File: src/rtl/multi_btn_detector.sv
// N-channel push-button conditioner: 2-FF sync, shift-register debounce with hysteresis,
// registered edge pulses, long-press detection and hold-to-repeat, sharing one sample-tick prescaler.
module multi_btn_detector #(
    parameter int unsigned N_BTN        = 4,
    parameter int unsigned CLK_DIV      = 100_000,
    parameter int unsigned DEB_DEPTH    = 8,
    parameter int unsigned LONG_TICKS   = 1000,
    parameter int unsigned REPEAT_TICKS = 100
) (
    input  logic             clk,
    input  logic             reset,
    input  logic [N_BTN-1:0] btn,
    output logic [N_BTN-1:0] level,
    output logic [N_BTN-1:0] rising_edge,
    output logic [N_BTN-1:0] falling_edge,
    output logic [N_BTN-1:0] both_edge,
    output logic [N_BTN-1:0] long_press,
    output logic [N_BTN-1:0] repeat_pulse
);

    localparam int unsigned DIV_W  = (CLK_DIV > 2) ? $clog2(CLK_DIV) : 1;
    localparam int unsigned HOLD_W = ($clog2(LONG_TICKS + 1) > 1) ? $clog2(LONG_TICKS + 1) : 1;
    localparam int unsigned REP_W  = ($clog2(REPEAT_TICKS + 1) > 1) ? $clog2(REPEAT_TICKS + 1) : 1;

    localparam logic [DIV_W-1:0]  DIV_LAST  = DIV_W'(CLK_DIV - 1);
    localparam logic [HOLD_W-1:0] HOLD_LAST = HOLD_W'(LONG_TICKS - 1);
    localparam logic [HOLD_W-1:0] HOLD_MAX  = HOLD_W'(LONG_TICKS);
    localparam logic [REP_W-1:0]  REP_LAST  = REP_W'((REPEAT_TICKS > 0) ? REPEAT_TICKS - 1 : 0);
    localparam bit                REP_EN    = (REPEAT_TICKS != 0);

    typedef enum logic [1:0] {
        ST_IDLE,
        ST_HOLD,
        ST_REPEAT
    } hold_state_t;

    logic [DIV_W-1:0] div_cnt;
    logic             tick;
    logic [N_BTN-1:0] sync1;
    logic [N_BTN-1:0] sync2;

    // Shared prescaler; tick is a one-clk strobe the cycle after the count wraps
    always_ff @(posedge clk or posedge reset) begin
        if (reset) begin
            div_cnt <= '0;
            tick    <= 1'b0;
        end else begin
            tick <= (div_cnt == DIV_LAST);
            if (div_cnt == DIV_LAST) begin
                div_cnt <= '0;
            end else begin
                div_cnt <= div_cnt + 1'b1;
            end
        end
    end

    always_ff @(posedge clk or posedge reset) begin
        if (reset) begin
            sync1 <= '0;
            sync2 <= '0;
        end else begin
            sync1 <= btn;
            sync2 <= sync1;
        end
    end

    for (genvar g = 0; g < N_BTN; g++) begin : g_ch
        logic [DEB_DEPTH-1:0] shreg;
        logic                 all_one_c;
        logic                 all_zero_c;
        logic                 rise_c;
        logic                 fall_c;
        logic                 level_q;
        logic                 rise_q;
        logic                 fall_q;
        logic                 both_q;
        logic                 long_q;
        logic                 rep_q;
        hold_state_t          state;
        logic [HOLD_W-1:0]    hold_cnt;
        logic [REP_W-1:0]     rep_cnt;

        // Newest sample enters at the MSB
        always_ff @(posedge clk or posedge reset) begin
            if (reset) begin
                shreg <= '0;
            end else if (tick) begin
                shreg <= {sync2[g], shreg[DEB_DEPTH-1:1]};
            end
        end

        assign all_one_c  = &shreg;
        assign all_zero_c = ~|shreg;
        assign rise_c     = all_one_c & ~level_q;
        assign fall_c     = all_zero_c & level_q;

        // Hysteresis: a mixed register holds the previous level
        always_ff @(posedge clk or posedge reset) begin
            if (reset) begin
                level_q <= 1'b0;
                rise_q  <= 1'b0;
                fall_q  <= 1'b0;
                both_q  <= 1'b0;
            end else begin
                if (rise_c) begin
                    level_q <= 1'b1;
                end else if (fall_c) begin
                    level_q <= 1'b0;
                end
                rise_q <= rise_c;
                fall_q <= fall_c;
                both_q <= rise_c | fall_c;
            end
        end

        // Hold/repeat FSM; a falling level overrides everything and suppresses pulses
        always_ff @(posedge clk or posedge reset) begin
            if (reset) begin
                state    <= ST_IDLE;
                hold_cnt <= '0;
                rep_cnt  <= '0;
                long_q   <= 1'b0;
                rep_q    <= 1'b0;
            end else begin
                long_q <= 1'b0;
                rep_q  <= 1'b0;
                if (fall_c) begin
                    state    <= ST_IDLE;
                    hold_cnt <= '0;
                    rep_cnt  <= '0;
                end else begin
                    case (state)
                        ST_IDLE: begin
                            if (rise_c) begin
                                state    <= ST_HOLD;
                                hold_cnt <= '0;
                                rep_cnt  <= '0;
                            end
                        end
                        ST_HOLD: begin
                            if (tick && level_q) begin
                                if (hold_cnt == HOLD_LAST) begin
                                    hold_cnt <= HOLD_MAX;
                                    long_q   <= 1'b1;
                                    if (REP_EN) begin
                                        state   <= ST_REPEAT;
                                        rep_cnt <= '0;
                                    end
                                end else if (hold_cnt != HOLD_MAX) begin
                                    hold_cnt <= hold_cnt + 1'b1;
                                end
                            end
                        end
                        ST_REPEAT: begin
                            if (tick) begin
                                if (rep_cnt == REP_LAST) begin
                                    rep_cnt <= '0;
                                    rep_q   <= 1'b1;
                                end else begin
                                    rep_cnt <= rep_cnt + 1'b1;
                                end
                            end
                        end
                        default: begin
                            state    <= ST_IDLE;
                            hold_cnt <= '0;
                            rep_cnt  <= '0;
                        end
                    endcase
                end
            end
        end

        assign level[g]        = level_q;
        assign rising_edge[g]  = rise_q;
        assign falling_edge[g] = fall_q;
        assign both_edge[g]    = both_q;
        assign long_press[g]   = long_q;
        assign repeat_pulse[g] = rep_q;
    end

endmodule

File: config.mk
export PLATFORM = asap7
export DESIGN_NAME = multi_btn_detector
export DESIGN_NICKNAME = d
export VERILOG_FILES = /design/src/rtl/multi_btn_detector.sv
export SDC_FILE = /design/constraint.sdc
export NUM_CORES = 1
export LEC_CHECK = 0
export BUFFER_PORTS_ARGS = -buffer_cell BUFx2_ASAP7_75t_R
export CAP_MARGIN = 20
export CORE_UTILIZATION = 55
export CORNER = TC
export DETAILED_ROUTE_END_ITERATION = 7
export GPL_ROUTABILITY_DRIVEN = 0
export GPL_TIMING_DRIVEN = 0
export PLACE_DENSITY = 0.81
export SYNTH_ARGS = -nofsm -noshare
export SYNTH_HDL_FRONTEND = slang
export SYNTH_SLANG_ARGS = --single-unit
File: constraint.sdc
# times in ps, capacitances in fF
create_clock -name clk -period 430 [get_ports clk]
set_input_delay 43 -clock clk [delete_from_list [all_inputs] [get_ports clk]]
set_output_delay 43 -clock clk [all_outputs]
set_load 5 [all_outputs]
==> results.txt, run 1 <==
For this run, the number of Yosys warnings is 1. The cell area after technology mapping is 123 sq um. The count of routing violations after the opening detailed-route iteration came out at 264. The highest net fanout along the worst path came out at 10. The synthesized netlist cell count came out at 868.

TritonCTS built the clock tree. The estimated wirelength of the detail-placed design is 1370 um. The routed length per instance is 1.62 um. The vertical die dimension came out at 17.0 um. The area occupied by multi-input gates came out at 53.8 sq um. Together, buffers and inverters on the worst path number 1. The total of hold buffers inserted after clock tree synthesis came out at 14. After clock tree synthesis, the clock-pin slew on the worst setup and hold paths is 17 ps.

During I/O placement, the number of pins put on the boundary was 30. STA puts the critical path data arrival time at 449 ps. The final global-route overflow total came out at 0.

The kind of cell with the highest combined delay along the critical path is simple AND/OR/NAND/NOR gates. For the worst-skew pair, the clock arrives at the later sink with an insertion delay of 86 ps. The detailed-route vias per instance came out at 6.90.

The initial standard-cell utilization of the core came out at 55.8%. The filler cell count came out at 1158. The combinational group share of total power is 3.8%.

The data required time at the worst endpoint came out at 491 ps. Setup repair after global routing left no endpoint under its margin. The worst-case IR drop observed on VDD is 2.84 mV. Across the routed clock network, the largest skew measured is 6.81 ps. The headroom to the max-slew limit is 62.7%. Summing internal, switching and leakage power gives 647 uW. Entering global routing, the biggest net connects 61 pins. Measured on the finished design, the core utilization comes to 64.5%.

The via count of the first global-routing pass is 7609. No sink is reached through more buffers than the 2 on the longest clock path. The number of core rows is 55. The critical path is of the flop to flop type.

The actual slew at the worst max-slew pin is 119 ps. The total power divided by cell area is 4530 nW/um^2. The final antenna diode count came out at 0.

The fraction of power consumed by the clock network came out at 58.7%. The chip width is 17.0 um. The area fraction in compound gates after synthesis is 18.8%. The number of optimization iterations in the first detailed-route pass is 4. Cell internal power was estimated by the tool at 453 uW.

The global-route wire length before repair is 3360 um. The global-route usage over all layers came out at 8.66%. The worst stage delay on the critical path came out at 74 ps. The register bit total from synthesis is 158. The die covers 288 sq um. The kind of capture point of the worst setup path is a flop. The count of cell types in the netlist is 34. The count of maximum capacitance violations came out at 0.

The proportion of power drawn by flip-flops and latches is 37.5%. The share of synthesized area occupied by flip-flops and latches is 48.5%. Summed over all layers, the routed wires come to 1970 um.

In this run the remaining antenna-violating nets after routing total 0. The setup fix buffers added after clock tree synthesis came out at 0. The layout overhead on the synthesized area is 15.7%. Summed over all nets, the switching power comes to 194 uW. Across all layers, the routed design uses 8358 vias. The number of resized instances in the post-cts repair step came out at 0. The kind of start point of the critical path is a flop. Summing the areas of all xor and xnor instances in the mapped netlist gives 1.58% of the synthesized area. The run finished with clean final reports. The clock period could shrink to 388 ps. For this run, design rule violations remaining after detail routing come to 0. The critical path goes through AND4x1 > AND5x1 > BUFx3 > AOI211x1 > AOI211x1 > NAND2x1 > OAI22x1.

The synthesized netlist devotes 0% of its cell area to adder and majority cells. The fraction of final layout cells sized beyond drive strength 1 is 22.5%. The switching part of the total is 30.0%. Dividing the final minimum period by the clock period gives 90.2%. The layout net count came out at 1095. The maximum level of the CTS H-tree is 4. During placement, the flow inserted port buffers numbering 29. The post-route setup TNS came out at 0 ps. The tree is rooted in a BUFx4_ASAP7_75t_R. The number of clock sinks came out at 158. Setup violations remaining at the end of the flow were counted as 0. The total count of max-transition violations in the final report came out at 0. Among all stages on the critical path, the largest delay is contributed by DFFASRHQNx1_ASAP7_75t_R. The worst hold path belongs to the class primary input to flop. After floorplanning, the core was sized to cover 221 sq um.

The final hold violation count came to 0. By area, the combinational part of the netlist is dominated by simple AND/OR/NAND/NOR gates. The maximum clock frequency is 2580 MHz. Summing all flip-flop and latch instances after layout gives 59.9 sq um. A synthesized cell averages 0.142 sq um.

The synthesized-area fraction occupied by and/or/nand/nor cells is 23.2%. The most numerous cell on the critical path is AOI211x1_ASAP7_75t_R. The CTS buffer count came out at 17.

The leakage dissipation is 0.110 uW.
## cell usage in the layout (no fill, tap or decap), drive strengths merged, types with 18 or more instances in the layout
master     Yosys  final
DFFASRHQN    158    158
BUF           48    114
AND2          18     18
NAND2         58     58
OAI21         26     26
AND4          31     31
TIEHI          1    158
NOR2          53     53
OR4           20     20
OR3           44     44
AND3          18     18
AO21          68     68
OR2           31     31
INV          139    149
OA21          53     53
## metal layers
| metal | up-vias | wire, um | part of all wire, % | GRT usage (%) |
|---|---|---|---|---|
| M7 | - | 0 | 0 | 0 |
| M6 | 0 | 0 | 0 | 0 |
| M5 | 0 | 29 | 1.5 | 1.75 |
| M4 | 36 | 158 | 8.0 | 2.13 |
| M3 | 399 | 1030 | 52 | 17.9 |
| M2 | 4698 | 749 | 38 | 20.6 |
| M1 | 3225 | - | - | - |
## synthesized netlist by cell type
| library cell | instances | area share [%] |
|---|---|---|
| DFFASRHQNx1_ASAP7_75t_R | 158 | 49 |
| INVx1_ASAP7_75t_R | 139 | 4.9 |
| AO21x1_ASAP7_75t_R | 68 | 4.8 |
| NAND2x1_ASAP7_75t_R | 58 | 4.1 |
| NOR2x1_ASAP7_75t_R | 53 | 3.8 |
| OA21x2_ASAP7_75t_R | 53 | 4.4 |
| OR3x1_ASAP7_75t_R | 44 | 3.1 |
| BUFx2_ASAP7_75t_R | 43 | 2.5 |
| AND4x1_ASAP7_75t_R | 31 | 2.6 |
| OR2x2_ASAP7_75t_R | 31 | 2.2 |
| OAI21x1_ASAP7_75t_R | 26 | 2.5 |
| OR4x1_ASAP7_75t_R | 20 | 1.7 |
| AND2x2_ASAP7_75t_R | 18 | 1.3 |
| AND3x1_ASAP7_75t_R | 18 | 1.3 |
| AND5x1_ASAP7_75t_R | 13 | 1.2 |
| AO32x1_ASAP7_75t_R | 10 | 0.95 |
| AOI211x1_ASAP7_75t_R | 10 | 1.4 |
| NOR3x1_ASAP7_75t_R | 9 | 1.2 |
| OAI22x1_ASAP7_75t_R | 8 | 0.95 |
| OR5x1_ASAP7_75t_R | 8 | 0.76 |
| AO221x1_ASAP7_75t_R | 7 | 0.83 |
| AOI21x1_ASAP7_75t_R | 7 | 0.66 |
| XOR2x2_ASAP7_75t_R | 7 | 0.91 |
| OA211x2_ASAP7_75t_R | 6 | 0.57 |
| BUFx3_ASAP7_75t_R | 5 | 0.35 |
| AOI221x1_ASAP7_75t_R | 4 | 0.66 |
| AO211x2_ASAP7_75t_R | 3 | 0.57 |
| XNOR2x2_ASAP7_75t_R | 3 | 0.39 |
| AO22x1_ASAP7_75t_R | 2 | 0.21 |
| XNOR2x1_ASAP7_75t_R | 2 | 0.28 |
| AOI22x1_ASAP7_75t_R | 1 | 0.12 |
| NAND3x1_ASAP7_75t_R | 1 | 0.13 |
| OA221x2_ASAP7_75t_R | 1 | 0.19 |
| TIEHIx1_ASAP7_75t_R | 1 | 0.035 |
## final timing paths
path | startpoint | endpoint | slack [ps] | cells after the start
max in group asynchronous | reset | g_ch[2].rep_cnt[4] | 259 | 6
max reg2reg | g_ch[0].shreg[3] | g_ch[0].rep_cnt[4] | 42 | 7
max | g_ch[0].shreg[3] | g_ch[0].rep_cnt[4] | 42 | 7
min in group asynchronous | reset | div_cnt[6] | 13 | 4
min reg2reg | sync2[0] | g_ch[0].shreg[7] | 47 | 1
min | btn[2] | sync1[2] | 9 | 4
## layout make-up
type                    instances  area share [%]
flip-flops and latches        158            42.0
multi-input cells             522            37.7
tie cells                     158            4.84
inverters                     139            4.29
clock buffers                  21            2.84
repair buffers                 45            2.81
plain buffers                  48            2.50
well taps                     110            2.25
clock inverters                11           0.817
## through the flow
stage / cell area (sq um) / worst slack [ps] / std cells / hold slack [ps]
2_1_floorplan: 130 / 72.3 / 1025 / 32.6
3_3_place_gp: 136 / 48.8 / 1164 / 48.3
3_5_place_dp: 136 / 41.1 / 1166 / 48.5
4_1_cts: 143 / 44.3 / 1212 / 6.70
5_1_grt: 143 / 27.5 / 1212 / 4.46
6_report: 143 / 42.1 / 1212 / 9.05
## sequential cells by signal, summed over array words and instances (netlist names)
signal	flops
g_ch.rep_q	4
g_ch.level_q	4
g_ch.state	8
div_cnt	17
g_ch.fall_q	4
tick	1
g_ch.hold_cnt	40
g_ch.rep_cnt	28
sync2	4
g_ch.shreg	32
sync1	4
g_ch.both_q	4
g_ch.long_q	4
g_ch.rise_q	4
## logic make-up after synthesis
group | after synthesis
other | 1
buffers and inverters | 187
DFF | 158
xor gates and xnor gates | 12
and+or+nand+nor | 304
AOI/OAI and AO/OA | 206
## power by group through the flow
stage / combinational (uW) / clock, uW / sequential (uW)
after detailed placement: 21.9 / 0 / 249
final: 24.4 / 380 / 243
after CTS: 23.9 / 384 / 243
after floorplan: 16.7 / 0 / 249
after global placement: 19.0 / 0 / 249
after global routing: 26.6 / 397 / 243
## worst register-to-register path, delay by kind of cell, from the launching register on
| kind | cells | stage delay (ps) |
|---|---|---|
| DFF | 1 | 74 |
| and+or+nand+nor | 3 | 134 |
| buffers and inverters | 1 | 30 |
| AOI/OAI and AO/OA | 3 | 125 |
Note: power is estimated with default switching activity, not from simulation.
==> inputs of run 2 (changes only) <==
- CORE_ASPECT_RATIO: not set -> 0.9
==> results.txt, run 2 (synthesized netlist as in run 1, its figures left out) <==
The floorplan die area is 288 sq um. The data required time at the worst endpoint came out at 491 ps. From left edge to right edge, the die measures 17.8 um. For this run, the post-layout net count is 1095. The largest registers in the layout are g_ch.hold_cnt: 40 flops, g_ch.shreg: 32 flops, g_ch.rep_cnt: 28 flops. The number of optimization iterations in the first detailed-route pass is 4. The count of maximum capacitance violations is 0. The number of clock sinks came out at 158. The total of hold buffers inserted after clock tree synthesis came out at 13. The CTS buffer count is 17. The share of the clock period used by the worst path after layout came out at 89.6%. Registers are responsible for 37.5% of the overall power. Before CTS, the worst setup slack after placement is 47.3 ps.

STA classifies the critical path startpoint as a flop. The number of buffers inserted by port buffering is 29. The leakage dissipation is 0.110 uW.

The final global-route overflow total came out at 0. The most numerous cell type found on the critical path is BUFx3_ASAP7_75t_R. The filler cell count came out at 1160. The clock latency reported for the late side of the worst-skew pair is 84 ps. The final hold violation count came out at 0. For this design, the slowest cell found on the critical path is DFFASRHQNx1_ASAP7_75t_R.

The final count of negative-setup-slack endpoints is 0. Counting I/O delays and the setup requirement, the final critical path takes 385 ps. The count of boundary I/O pins came out at 30.

The total count of max-transition violations in the final report is 0. In this run the remaining antenna-violating nets after routing total 0. The layout overhead on the synthesized area is 15.4%. The maximum level of the CTS H-tree came out at 4. In the layout the commonest cells are DFFASRHQNx1_ASAP7_75t_R, TIEHIx1_ASAP7_75t_R, INVx1_ASAP7_75t_R, BUFx2_ASAP7_75t_R, AO21x1_ASAP7_75t_R. The first global-routing pass estimated 3350 um of wire.

For this run, the total global-route usage over all layers was measured as 8.51%. The number of flip-flops under the largest register name came out at 40. The path class of the tightest hold or removal check is primary input to flop. The core region area came out at 221 sq um. The switching part of the total is 27.3%. The combinational group share of total power came out at 3.7%. Setup slack on the critical path of the routed design comes to 44.6 ps.

The via count of the first global-routing pass came out at 7507. The net switching component of the power came out at 177 uW. The total via count in the routed design is 8312. The initial standard-cell utilization of the core is 55.9%.

Counting flops per register, the top entry is g_ch.hold_cnt. The peak supply drop is 3.69 mV. Cells with a size suffix above 1 make up 22.4% of the layout. The count of routing violations after the opening detailed-route iteration came out at 225.

The clock slew at the register clock pins of the worst setup and hold paths is 15 ps. For this run, design rule violations remaining after detail routing come to 0. After routing the design area is 142 sq um. The data arrival time of the worst path is 447 ps. In this run the power density over the cells is 4560 nW/um^2. The setup fix buffers added after clock tree synthesis is 0.

The post-detailed-routing wire length came out at 1960 um. The final antenna diode count came out at 0. The pin count of the biggest net entering global routing came out at 57. The largest clock skew in the final design is 5.28 ps. Adding up every negative setup slack in the final design gives 0 ps.

The critical path goes through AND4x1 > AND5x1 > BUFx3 > NOR2x1 > AOI211x1 > BUFx3 > NAND2x1 > OAI21x1. The number of resized instances in the post-cts repair step is 0. The register-to-register setup slack came out at 45 ps.

The type of the setup path with the least slack is flop to flop. Among cell families on the critical path, the largest total delay comes from simple AND/OR/NAND/NOR gates. The routed length per instance is 1.62 um. The number of core rows is 52. The actual slew at the worst max-slew pin came out at 147 ps. The placed instances occupy a cell area of 136 sq um. Measured against its own limit, the worst slew margin works out to 54.0%.

The detailed-route vias per instance came out at 6.90. The total internal power is 472 uW. The count of buffering cells on the critical path with inverters included came out at 2. TritonCTS built the clock tree. STA classifies the critical path endpoint as a flop.

The maximum clock frequency is 2590 MHz. The clock tree buffer depth is 2. The run finished with clean final reports.

Setup repair after global routing left no endpoint under its margin. The fraction of power consumed by the clock network came out at 58.8%. The clock root buffer is BUFx4_ASAP7_75t_R. The estimated wirelength of the detail-placed design came out at 1400 um. The vertical die dimension is 16.2 um. The worst stage delay on the critical path is 77 ps. Of all nets on the critical path, the largest fanout is 10.
[run 2: changes by cell type in the layout (fill, tap and decap cells not counted)]
cell	previous run	this run
INVx3_ASAP7_75t_R	5	4
INVx4_ASAP7_75t_R	3	1
BUFx2_ASAP7_75t_R	87	90
BUFx10_ASAP7_75t_R	19	18
CKINVDCx5p33_ASAP7_75t_R	1	0
BUFx8_ASAP7_75t_R	0	4
INVx5_ASAP7_75t_R	3	0
[run 2: per-layer routing]
layer  vias up  GRT usage (%)  routed length [um]
M1        3224              -                   -
M2        4671           20.7                 784
M3         378           17.2                 994
M4          39           2.19                 151
M5           0           1.66                  29
M6           0              0                   0
M7           -              0                   0
[run 2: path summary, 6_finish.rpt]
kind | from | end | cells after the start
hold reg to reg | sync1[2] | sync2[2] | 1
setup / recovery | g_ch[1].shreg[2] | g_ch[1].hold_cnt[5] | 8
min in group asynchronous | reset | div_cnt[15] | 4
max in group asynchronous | reset | g_ch[1].state[1] | 5
setup reg to reg | g_ch[1].shreg[2] | g_ch[1].hold_cnt[5] | 8
hold / removal | btn[3] | sync1[3] | 4
[run 2: cell type report]
| cell class | instances | area [sq um] | area share (%) |
|---|---|---|---|
| clock inverters | 4 | 0.292 | 0.205 |
| multi-input cells | 522 | 53.8 | 37.8 |
| repair buffers | 45 | 4.01 | 2.82 |
| flip-flops and latches | 158 | 59.9 | 42.1 |
| well taps | 104 | 3.03 | 2.13 |
| tie cells | 158 | 6.91 | 4.85 |
| clock buffers | 27 | 4.77 | 3.35 |
| inverters | 139 | 6.12 | 4.30 |
| plain buffers | 48 | 3.57 | 2.51 |
[run 2: worst reg2reg max path, delay by kind of cell (launching register included)]
family	cells	stage delay, ps
buf+inv	2	71
compound gates	2	63
simple gates	4	153
flops	1	77
[run 2: stage by stage]
stage | power (uW) | std cells | hold WS, ps | util (%)
global placement | 268 | 1158 | 48.2 | 61.4
floorplan | 266 | 1025 | 32.6 | -
global route | 669 | 1205 | 5.49 | 64.5
CTS | 653 | 1204 | 2.07 | 64.5
finish | 650 | 1205 | 9.90 | 64.5
detailed placement | 271 | 1160 | 48.5 | 61.8
[run 2: power by group through the flow]
stage | logic, uW | clock network [uW] | registers (uW)
2_1_floorplan | 16.7 | 0 | 249
3_3_place_gp | 19.0 | 0 | 249
3_5_place_dp | 21.9 | 0 | 249
4_1_cts | 23.8 | 385 | 243
5_1_grt | 26.5 | 399 | 243
6_report | 24.3 | 382 | 243
==> inputs of run 3 (changes only) <==
- REMOVE_ABC_BUFFERS: not set -> 1
==> results.txt, run 3 (synthesized netlist as in run 1, its figures left out) <==
The actual slew at the worst max-slew pin came out at 138 ps. The register with the most flip-flops in the layout has 40 of them. The number of optimization iterations in the first detailed-route pass came out at 3. The startpoint identified for the worst hold timing path is btn[1]. The CTS tree is built. On the final layout, the worst clock skew is 5.58 ps. Dividing the final minimum period by the clock period gives 97.3%.

The core region area came out at 221 sq um. The clock network is responsible for 57.6% of the overall power. For this configuration, the core starts out at a cell density of 55.9%. The total power divided by cell area came out at 4520 nW/um^2.

After filler insertion, the fill cell instance count of the layout stands at 1101. The final period demand of the worst path is 418 ps. The floorplan die area came out at 288 sq um. The headroom to the max-slew limit came out at 56.9%.

The count of routing violations after the opening detailed-route iteration is 229. At the end of the flow, the number of nets in the layout was 1057. Compared with the post-synthesis result, the final layout area differs by 13.8%.

Dividing the detail-routed wire length by the instance count gives 1.64 um. Using the TritonRoute via totals, the vias-per-cell ratio works out to 6.90. The data arrival time of the worst path is 484 ps.

The largest registers in the layout are g_ch.hold_cnt: 40 flops, g_ch.shreg: 32 flops, g_ch.rep_cnt: 28 flops. The register-to-register setup slack came out at 12 ps. The total via count in the routed design is 8064. The worst hold path terminates at sync1[1]. The first global-routing pass estimated 3280 um of wire. The estimated wirelength of the detail-placed design came out at 1340 um.

Cells with a size suffix above 1 make up 20.1% of the layout. The clock tree buffer depth is 2. After detailed routing, the number of remaining DRC violations is 0. Setup repair after global routing left no endpoint under its margin. The count of placed standard cells in the final layout, fillers left out is 1168. The count of maximum capacitance violations came out at 0.

The number of clock sinks is 158. The post-detailed-routing wire length came out at 1920 um. In this run the vertical extent of the chip is 16.2 um. The CTS buffer count came out at 17.

The launch point of the worst reg-to-reg path is g_ch[1].shreg[2]. Based on the critical path, the design can be clocked at up to 2390 MHz. STA classifies the critical path endpoint as a flop. The net switching component of the power came out at 197 uW.

The top cell types in the final layout, fill and taps aside, are DFFASRHQNx1_ASAP7_75t_R, TIEHIx1_ASAP7_75t_R, INVx1_ASAP7_75t_R, AO21x1_ASAP7_75t_R, NAND2x1_ASAP7_75t_R. Clock-pin slew was measured on the worst setup and hold paths at 17 ps. STA classifies the critical path startpoint as a flop.

In this design, the stage delay of the slowest critical-path cell is 82 ps. The path class of the lowest-slack min-delay path is primary input to flop. The count of nets left with antenna violations once routing finished came out at 0. The critical path is of the flop to flop type. The final count of negative-setup-slack endpoints is 0. The run finished with clean final reports.

The maximum level of the CTS H-tree is 4. The combinational group share of total power came out at 4.1%. The total overflow left after global routing is 0. The pin count of the biggest net entering global routing came out at 60. The worst reg-to-reg path cell count came out at 8. The final hold violation count is 0. The chip width came out at 17.8 um. Of all nets on the critical path, the largest fanout is 13. The total cell area at the placement stage is 134 sq um. The global-route usage over all layers is 8.27%. The clock latency reported for the late side of the worst-skew pair came out at 85 ps. The most flop-heavy register is g_ch.hold_cnt. The critical-path cell with the highest stage delay is AND5x1_ASAP7_75t_R.

The number of cells on the worst hold path is 4. The leakage dissipation came out at 0.107 uW. The total internal power came out at 437 uW. The clock root buffer is BUFx4_ASAP7_75t_R.

The number of buffers inserted by port buffering came out at 29. The critical path goes through AND4x1 > AND5x1 > NOR2x1 > AOI211x1 > BUFx3 > BUFx3 > AND4x1 > AO21x1. The switching part of the total came out at 31.1%. The number of core rows came out at 52. The data required time at the worst endpoint came out at 495 ps. The final antenna diode count came out at 0. The proportion of power drawn by flip-flops and latches is 38.3%.

The peak supply drop came out at 2.96 mV. Once placement completed, the tool counted placed cells totaling 1116. The count of boundary I/O pins is 30. The endpoint identified for the worst register-to-register timing path is g_ch[1].hold_cnt[1]. The final standard cell area without fillers came out at 140 sq um.

The via count of the first global-routing pass came out at 7368. The total count of max-transition violations in the final report came out at 0.
[run 3: cell types whose count changed in the layout (fill, tap and decap cells not counted), sizes merged]
cell | before | now
BUF | 120 | 75
INV | 143 | 151
[run 3: power by group through the flow]
stage | registers (uW) | logic (uW) | clock network [uW]
floorplan | 249 | 16.7 | 0
detailed placement | 249 | 23.1 | 0
global route | 243 | 28.1 | 380
CTS | 243 | 25.4 | 369
finish | 243 | 25.8 | 366
global placement | 250 | 18.9 | 0
[run 3: critical path: cells and delay by family (launching register included)]
kind / cells / cell delay [ps]
AOI/OAI and AO/OA: 2 / 43
and+or+nand+nor: 4 / 220
buffers and inverters: 2 / 55
DFF: 1 / 75
[run 3: final cells by class]
type	count	area, sq um	share of cell area (%)
tie cells	158	6.91	4.92
well taps	104	3.03	2.16
multi-input cells	522	54.0	38.5
repair buffers	55	5.69	4.05
inverters	139	6.14	4.37
clock buffers	20	3.69	2.63
flip-flops and latches	158	59.9	42.6
clock inverters	12	1.08	0.768
[run 3: worst max path at each step]
stage / cells after the start / slack (ps) / endpoint / startpoint
floorplan: 5 / -175 / g_ch[0].rep_cnt[4] / tick
global placement: 5 / -281 / g_ch[0].rep_cnt[4] / tick
detailed placement: 6 / -57 / g_ch[1].hold_cnt[5] / g_ch[1].shreg[2]
CTS: 6 / 0.8 / g_ch[3].hold_cnt[0] / g_ch[3].shreg[4]
global route: 6 / 2 / g_ch[3].hold_cnt[0] / g_ch[3].shreg[4]
finish: 8 / 12 / g_ch[1].hold_cnt[1] / g_ch[1].shreg[2]
[run 3: metrics by stage]
stage | power, uW | hold slack (ps) | setup WS (ps) | util (%) | setup TNS, ps
final | 635 | 8.11 | 11.6 | 63.7 | 0
after global routing | 651 | 5.04 | 1.59 | 63.7 | 0
after CTS | 637 | 6.28 | 0.769 | 63.6 | 0
after detailed placement | 272 | 47.8 | -56.6 | 60.7 | -513
after global placement | 269 | 47.0 | -281 | 59.8 | -36253
after floorplan | 266 | 32.6 | -175 | - | -11746
[run 3: timing repair]
item,in CTS,in global routing
endpoints found under the hold margin,67,0
setup buffers,5,0
pin swaps,1,0
hold buffers,15,0
gates resized for setup,1,2
endpoints found under the setup margin,16,5
[run 3: metal layers]
metal	vias up	GRT usage [%]	wire [um]
M7	-	0	0
M2	4522	19.7	750
M6	0	0	0
M5	0	1.59	22
M1	3150	-	-
M3	362	17.1	1010
M4	30	2.08	138
